$ cat config.mk
export PLATFORM = asap7
export DESIGN_NAME = run_ctrl
export DESIGN_NICKNAME = d
export VERILOG_FILES = /design/src/rtl/run_ctrl_pkg.sv /design/src/rtl/sat_counter.sv /design/src/rtl/run_ctrl.sv
export SDC_FILE = /design/constraint.sdc
export NUM_CORES = 1
export LEC_CHECK = 0
export BUFFER_PORTS_ARGS = -buffer_cell BUFx2_ASAP7_75t_R
export CAP_MARGIN = 10
export CELL_PAD_IN_SITES_DETAIL_PLACEMENT = 2
export CELL_PAD_IN_SITES_GLOBAL_PLACEMENT = 2
export CORE_MARGIN = 1
export CORE_UTILIZATION = 39
export CORNER = BC
export DETAILED_ROUTE_END_ITERATION = 12
export PLACE_DENSITY = 0.95
export SETUP_SLACK_MARGIN = 15.0
export SLEW_MARGIN = 15
export SYNTH_ARGS = -nofsm -noshare
export SYNTH_HDL_FRONTEND = slang
export SYNTH_HIERARCHICAL = 1
export SYNTH_MINIMUM_KEEP_SIZE = 0
export SYNTH_SLANG_ARGS = --single-unit
$ cat constraint.sdc
# times in ps, capacitances in fF
create_clock -name clk -period 550 [get_ports clk]
set_clock_uncertainty 20 [all_clocks]
set_input_delay 55 -clock clk [delete_from_list [all_inputs] [get_ports clk]]
set_output_delay 55 -clock clk [all_outputs]
set_load 1 [all_outputs]
$ cat src/rtl/run_ctrl_pkg.sv
// Shared types and default parameters for the run controller.
package run_ctrl_pkg;

  typedef enum logic [1:0] {
    ST_IDLE   = 2'd0,
    ST_CLEAR  = 2'd1,
    ST_RUN    = 2'd2,
    ST_FINISH = 2'd3
  } state_t;

  localparam int DEF_D       = 12;
  localparam int DEF_RST_CYC = 2;
  localparam int DEF_CW      = 16;
  localparam int DEF_MAX_CYC = 4095;

endpackage

$ cat src/rtl/sat_counter.sv
// W-bit up-counter that sticks at all-ones; synchronous reset and clear.
module sat_counter #(
  parameter int W = 16
) (
  input  logic         clk,
  input  logic         reset,
  input  logic         clear,
  input  logic         en,
  output logic [W-1:0] count
);

  // NOTE: sequential state uses non-blocking assignments only, so every
  // register samples pre-edge values regardless of block ordering.
  always_ff @(posedge clk) begin
    if (reset || clear) begin
      count <= '0;
    end else if (en && (count != '1)) begin
      count <= count + 1'b1;
    end
  end

endmodule

$ cat src/rtl/run_ctrl.sv
// Sequences the core through reset, run and freeze on a four-phase
// req/done handshake; counts run cycles and captures the final PC.
module run_ctrl
  import run_ctrl_pkg::*;
#(
  parameter int D       = DEF_D,
  parameter int RST_CYC = DEF_RST_CYC,
  parameter int CW      = DEF_CW,
  parameter int MAX_CYC = DEF_MAX_CYC
) (
  input  logic          clk,
  input  logic          reset,
  input  logic          req,
  input  logic          core_done,
  input  logic [D-1:0]  pc,
  output logic          core_reset,
  output logic          busy,
  output logic          done,
  output logic          timed_out,
  output logic [CW-1:0] cycles,
  output logic [D-1:0]  end_pc
);

  localparam int              CLR_W    = $clog2(RST_CYC + 1);
  localparam logic [CLR_W-1:0] CLR_LOAD = CLR_W'(RST_CYC - 1);
  localparam logic [CW-1:0]    LAST_CYC = CW'(MAX_CYC - 1);

  state_t           state;
  logic [CLR_W-1:0] clr_cnt;
  logic             cnt_clear;
  logic             cnt_en;
  logic             run_end;

  // Every cycle spent in RUN is counted, including the one that exits.
  assign cnt_clear = (state == ST_IDLE) && req;
  assign cnt_en    = (state == ST_RUN);
  assign run_end   = core_done || (cycles == LAST_CYC);

  sat_counter #(.W(CW)) u_cycles (
    .clk   (clk),
    .reset (reset),
    .clear (cnt_clear),
    .en    (cnt_en),
    .count (cycles)
  );

  always_ff @(posedge clk) begin
    if (reset) begin
      state      <= ST_IDLE;
      clr_cnt    <= '0;
      core_reset <= 1'b1;
      busy       <= 1'b0;
      done       <= 1'b0;
      timed_out  <= 1'b0;
      end_pc     <= '0;
    end else begin
      case (state)
        ST_IDLE: begin
          if (req) begin
            state     <= ST_CLEAR;
            clr_cnt   <= CLR_LOAD;
            busy      <= 1'b1;
            timed_out <= 1'b0;
          end
        end
        ST_CLEAR: begin
          if (!req) begin
            state <= ST_IDLE;
            busy  <= 1'b0;
          end else if (clr_cnt == '0) begin
            state      <= ST_RUN;
            core_reset <= 1'b0;
          end else begin
            clr_cnt <= clr_cnt - 1'b1;
          end
        end
        ST_RUN: begin
          if (!req) begin
            state      <= ST_IDLE;
            core_reset <= 1'b1;
            busy       <= 1'b0;
          end else if (run_end) begin
            // core_done outranks a coincident timeout.
            state      <= ST_FINISH;
            core_reset <= 1'b1;
            busy       <= 1'b0;
            done       <= 1'b1;
            timed_out  <= !core_done;
            end_pc     <= pc;
          end
        end
        ST_FINISH: begin
          if (!req) begin
            state <= ST_IDLE;
            done  <= 1'b0;
          end
        end
        default: state <= ST_IDLE;
      endcase
    end
  end

endmodule

==> flow_summary.toml, run 1 <==
[status]
outcome = "complete, no violations"

[placed_design]
dp_hpwl_um = 687.1
dp_cells = 424
place_congestion = 0.5279
port_buffers = 47

[floorplanning]
die_w_um = 11.93
die_h_um = 11.93
die_area_um2 = 142.4
core_region_area_um2 = 96.05
rows = 36
ioPinCount = 48
floorplan.initialDensity_pct = 40.06

[logic_synthesis]
ys_top_cells_by_area = "DFFHQNx1 (27%), AND5x1 (7.6%), AO211x2 (7.3%)"
yosysTopAreaCellShare_pct = 27.28
synth_most_common_cell = "INVx1"
yosys_warnings = 33
synth_cell_type_count = 34
syn_inst = 330
yosys.area.top_type = "DFFHQNx1"
synth-seq-area-share_pct = 27.28
synthFlopType = "DFFHQNx1"
avgSynthCellArea_um2 = 0.1166
async_reset_ff_share_pct = 0
syn_nets = 346
synth_area_um2 = 38.48
ys_ff_latch = 36
synthTopCellsByCount = "INVx1 (62), DFFHQNx1 (36), AND2x2 (28)"

[power]
powerDensity_nw_per_um2 = 4270
sw_frac_of_total_pct = 27.59
ir_worst_vdd_v = 0.001153
pwr-share-seq_pct = 56.4
clkPwrFrac_pct = 30.7
p_leak_nw = 25.71
power_switching_uw = 50.24
totalPowerFinal_uw = 182.1
internal-power_uw = 131.8
power_frac_comb_pct = 13.0

[drt]
wl_per_cell_um = 2.201
wl_m3_um = 486
drt_pass1_iterations = 4
vias_per_cell = 7.025
drtIter0Drc = 106
drcViolationCount = 0
routedLengthm2_um = 367
wl_m4_um = 68
wirelength_um = 951
num_vias = 3035
antenna_left = 0

[clock_tree]
ctsHoldBuffers = 0
clk_latency_ps = 40
postCtsSetupRepairBufs = 0
cts.reportedPaths.clkPinSlew_ps = 26
cts-root-buf = "BUFx2"
cts_sinks = 36
cts_tree = "built"
numCtsBuffers = 5
htreeDepth = 2
clk_path_buf_depth = 2
post_cts_resize_count = 0

[finish]
syn_to_final_growth_pct = 10.84
diodes = 0
final_nets = 375
drive_above_1_share_pct = 32.78
stdcell_count = 432

[worst_setup_path]
critPathMaxStageDelay_ps = 64
path_class = "register to register"
startpoint = "state[1]$_SDFFE_PP0P_"
rr_startpoint = "state[1]$_SDFFE_PP0P_"
crit_fanout = 15
critPathArrivalTime_ps = 294
critPathCaptureType = "register"
crit_top_cell = "INVx1"
path_cells = "INVx1, AND2x2, INVx1, OR3x4, OR4x1, AOI21x1"
required_ps = 561
slowest_stage = "DFFHQNx1"
startpoint_type = "register"

[global_routing]
grt_overflow = 0
grt_pass1_wl_mm = 1.521
grt.total_usage_pct = 8.520
grt_pass1_vias = 3175
grt_max_degree = 32

[sta]
final_max_slew_viol_count = 0
hold_viol_final = 0
rsz0062_at_grt = "false"
post-route-period-util_pct = 51.38
slew_headroom_pct = 59.11
fmax_mhz = 3539
worst_pin_slew_ps = 130.8
finalCriticalPeriod_ps = 282.6
tns_ps = 0
setup_violations = 0

[worst_hold_path]
worstHoldPathType = "register to register"
min_from = "u_cycles/count[10]$_SDFFE_PP0P_"

[flow_run]
cap_violations = 0
cells in the final DEF, fill, tap and decap left out, types with 2 or more instances in the layout:
cell and count:
INVx1 62, BUFx2 54, DFFHQNx1 36, AND2x2 28
OR3x1 26, AND5x1 25, AO21x1 22, NOR2x1 18
AND3x1 13, AO211x2 12, OR4x1 10, NAND2x1 8
OA211x2 6, AO31x2 5, AOI21x1 5, AND4x1 4
OR5x1 3, NOR3x1 3, AOI211x1 2, OAI21x1 2
OR2x2 2, OR4x2 2, OA21x2 2
path summary, 6_finish.rpt:
kind,cells past startpoint,slack [ps],end
min reg2reg,1,23,u_cycles/count[10]$_SDFFE_PP0P_
min,1,23,u_cycles/count[10]$_SDFFE_PP0P_
max,6,267,u_cycles/count[10]$_SDFFE_PP0P_
max reg2reg,6,267,u_cycles/count[10]$_SDFFE_PP0P_
registers in the layout, summed over array words and instances, names as in the netlist:
register and cells:
clr_cnt 2, timed_out 1, u_cycles/count 16, busy 1, done 1, core_reset 1, end_pc 12, state 2
layer usage:
metal	up-vias	GRT usage (%)	share of wire (%)
M1	1216	-	-
M2	1662	17.74	39
M3	133	18.68	51
M4	24	2.358	7.2
M5	0	2.353	2.9
M6	0	0	0
M7	-	0	0
power groups by stage:
stage	combinational, mW	sequential [mW]	clock, mW
floorplan	0.0201	0.105	0
global route	0.0247	0.103	0.0598
detailed placement	0.0235	0.107	0
CTS	0.0236	0.103	0.0568
finish	0.0236	0.103	0.0559
global placement	0.0230	0.107	0
cells by family after synthesis:
| group | synth area share [%] |
|---|---|
| AO/OA/AOI/OAI | 22.77 |
| buffers and inverters | 12.20 |
| flip-flops | 27.28 |
| AND/OR/NAND/NOR | 37.74 |
stage by stage:
step / worst slack (ps) / area, µm² / util, % / hold WS, ps
floorplan: 320.2 / 38.48 / - / 19.04
global placement: 253.8 / 42.02 / 43.75 / 21.25
detailed placement: 250.8 / 42.02 / 43.75 / 22.15
CTS: 269.0 / 42.65 / 44.40 / 22.81
global route: 254.6 / 42.65 / 44.40 / 24.92
finish: 267.4 / 42.65 / 44.40 / 22.60
critical path, delay by kind of cell, from the launching register on:
family	cells	cell delay [ps]
buffers and inverters	2	75
DFF	1	64
and+or+nand+nor	3	104
AOI/OAI and AO/OA	1	9
final cells by class:
cell class                 count  area [µm²]
fill                         640       53.41
multi-input combinational    207       23.28
sequential                    36       10.50
timing repair buffer          47       3.426
inverter                      62       2.712
tap                           72       2.100
clock buffer                   8      0.6269
Note: power is estimated with default switching activity, not from simulation.
==> run 2, diff against run 1 <==
--- a/config.mk
+++ b/config.mk
@@ -10,10 +10,10 @@
 export CELL_PAD_IN_SITES_DETAIL_PLACEMENT = 2
 export CELL_PAD_IN_SITES_GLOBAL_PLACEMENT = 2
 export CORE_MARGIN = 1
-export CORE_UTILIZATION = 39
+export CORE_UTILIZATION = 36
 export CORNER = BC
 export DETAILED_ROUTE_END_ITERATION = 12
-export PLACE_DENSITY = 0.95
+export PLACE_DENSITY = 0.93
 export SETUP_SLACK_MARGIN = 15.0
 export SLEW_MARGIN = 15
 export SYNTH_ARGS = -nofsm -noshare
==> constraint.sdc (replaced) <==
# times in ps, capacitances in fF
create_clock -name clk -period 290 [get_ports clk]
set_clock_uncertainty 20 [all_clocks]
set_input_delay 29 -clock clk [delete_from_list [all_inputs] [get_ports clk]]
set_output_delay 29 -clock clk [all_outputs]
set_load 1 [all_outputs]
==> flow_summary.toml, run 2 (synthesis results as in run 1) <==
[drt]
antenna_left = 0
wirelength_um = 963
drtIter0Drc = 87
wl_m3_um = 475
routedLengthm2_um = 396
drcViolationCount = 0
vias_per_cell = 6.970
wl_per_cell_um = 2.199
num_vias = 3053
drt_pass1_iterations = 4
wl_m4_um = 76

[clock_tree]
cts-root-buf = "BUFx2"
numCtsBuffers = 5
clk_latency_ps = 39
clk_path_buf_depth = 2
cts.reportedPaths.clkPinSlew_ps = 26
htreeDepth = 2
cts_sinks = 36
post_cts_resize_count = 0
postCtsSetupRepairBufs = 0
cts_tree = "built"
ctsHoldBuffers = 0

[worst_setup_path]
slowest_stage = "DFFHQNx1"
required_ps = 301
path_class = "register to register"
critPathMaxStageDelay_ps = 50
critPathArrivalTime_ps = 244
path_cells = "INVx1, AND4x1, AND5x2, AND5x1, AO211x2"
critPathCaptureType = "register"
crit_fanout = 14
startpoint_type = "register"

[sta]
slew_headroom_pct = 60.37
fmax_mhz = 4302
hold_viol_final = 0
rsz0062_at_grt = "false"
setup_violations = 0
tns_ps = 0
final_max_slew_viol_count = 0
worst_pin_slew_ps = 126.8
finalCriticalPeriod_ps = 232.5
post-route-period-util_pct = 80.16

[finish]
stdcell_count = 438
syn_to_final_growth_pct = 12.01
utilization_pct = 42.05
final_common_cell = "INVx1"
largest_register = "u_cycles/count"
drive_above_1_share_pct = 33.52
regArea_um2 = 10.50
diodes = 0
largest_reg_flops = 16
final_nets = 380
mostFrequentLayoutCells = "INVx1 (62), BUFx2 (53), DFFHQNx1 (36)"
multi_input_area_um2 = 23.28
fillers = 683
reg_top3 = "u_cycles/count x16, end_pc x12"

[placed_design]
port_buffers = 47
dp_hpwl_um = 703
dp_cells = 430
place_congestion = 0.5440

[global_routing]
grt_max_degree = 31
grt_pass1_wl_mm = 1.532
grt.total_usage_pct = 7.830
grt_overflow = 0
grt_pass1_vias = 3090

[status]
outcome = "complete, no violations"

[floorplanning]
rows = 37
die_h_um = 12.34
core_region_area_um2 = 102.5
ioPinCount = 48
floorplan.initialDensity_pct = 37.54
die_w_um = 12.34
die_area_um2 = 152.2

[worst_hold_path]
worstHoldPathType = "input port to register"

[flow_run]
cap_violations = 0

[power]
powerDensity_nw_per_um2 = 8001
p_leak_nw = 26.15
totalPowerFinal_uw = 344.8
ir_worst_vdd_v = 0.002082
run 2: cell types whose count changed in the layout (fill, tap and decap cells not counted), sizes merged:
cell and change:
BUF +4
run 2: where the power goes:
part	internal, mW	switching [mW]	total [mW]
combinational	0.0213	0.0273	0.0487
clock	0.0399	0.0643	0.104
sequential	0.190	0.00244	0.192
total	0.251	0.0941	0.345
run 2: worst max-delay path: cells and delay by family, from the launching register on:
| kind | cells | cell delay [ps] |
|---|---|---|
| flops | 1 | 50 |
| buf+inv | 1 | 24 |
| compound gates | 1 | 19 |
| simple gates | 3 | 105 |
run 2: layout make-up:
type | count | share of cell area, %
sequential | 36 | 24.36
timing repair buffer | 52 | 8.931
tap | 74 | 5.007
clock buffer | 7 | 1.387
multi-input combinational | 207 | 54.03
inverter | 62 | 6.292
run 2: worst paths after layout:
kind / from / end / slack (ps) / cells after the start
worst min register to register: u_cycles/count[10]$_SDFFE_PP0P_ / u_cycles/count[10]$_SDFFE_PP0P_ / 24 / 1
worst max register to register: u_cycles/count[8]$_SDFFE_PP0P_ / end_pc[9]$_SDFFE_PP0P_ / 58 / 5
worst min-delay path: reset / timed_out$_SDFFE_PP0P_ / 11 / 3
worst max-delay path: u_cycles/count[8]$_SDFFE_PP0P_ / end_pc[9]$_SDFFE_PP0P_ / 58 / 5
run 2: stage by stage:
step | hold slack (ps) | instance area [µm²] | setup WS [ps]
CTS | 0.2525 | 43.03 | 60.68
finish | 11.10 | 43.10 | 57.53
global placement | 22.69 | 42.43 | 67.13
detailed placement | 22.17 | 42.43 | 60.02
floorplan | 19.04 | 38.48 | 60.21
global route | 11.25 | 43.10 | 53.03
run 2: per-layer routing:
layer  track usage, %  vias up  share of wire, %
M7                  0        -                 0
M6                  0        0                 0
M5              1.312        0               1.6
M4              2.856       18               7.9
M3              16.42      113                49
M2              17.29     1697                41
M1                  -     1225                 -
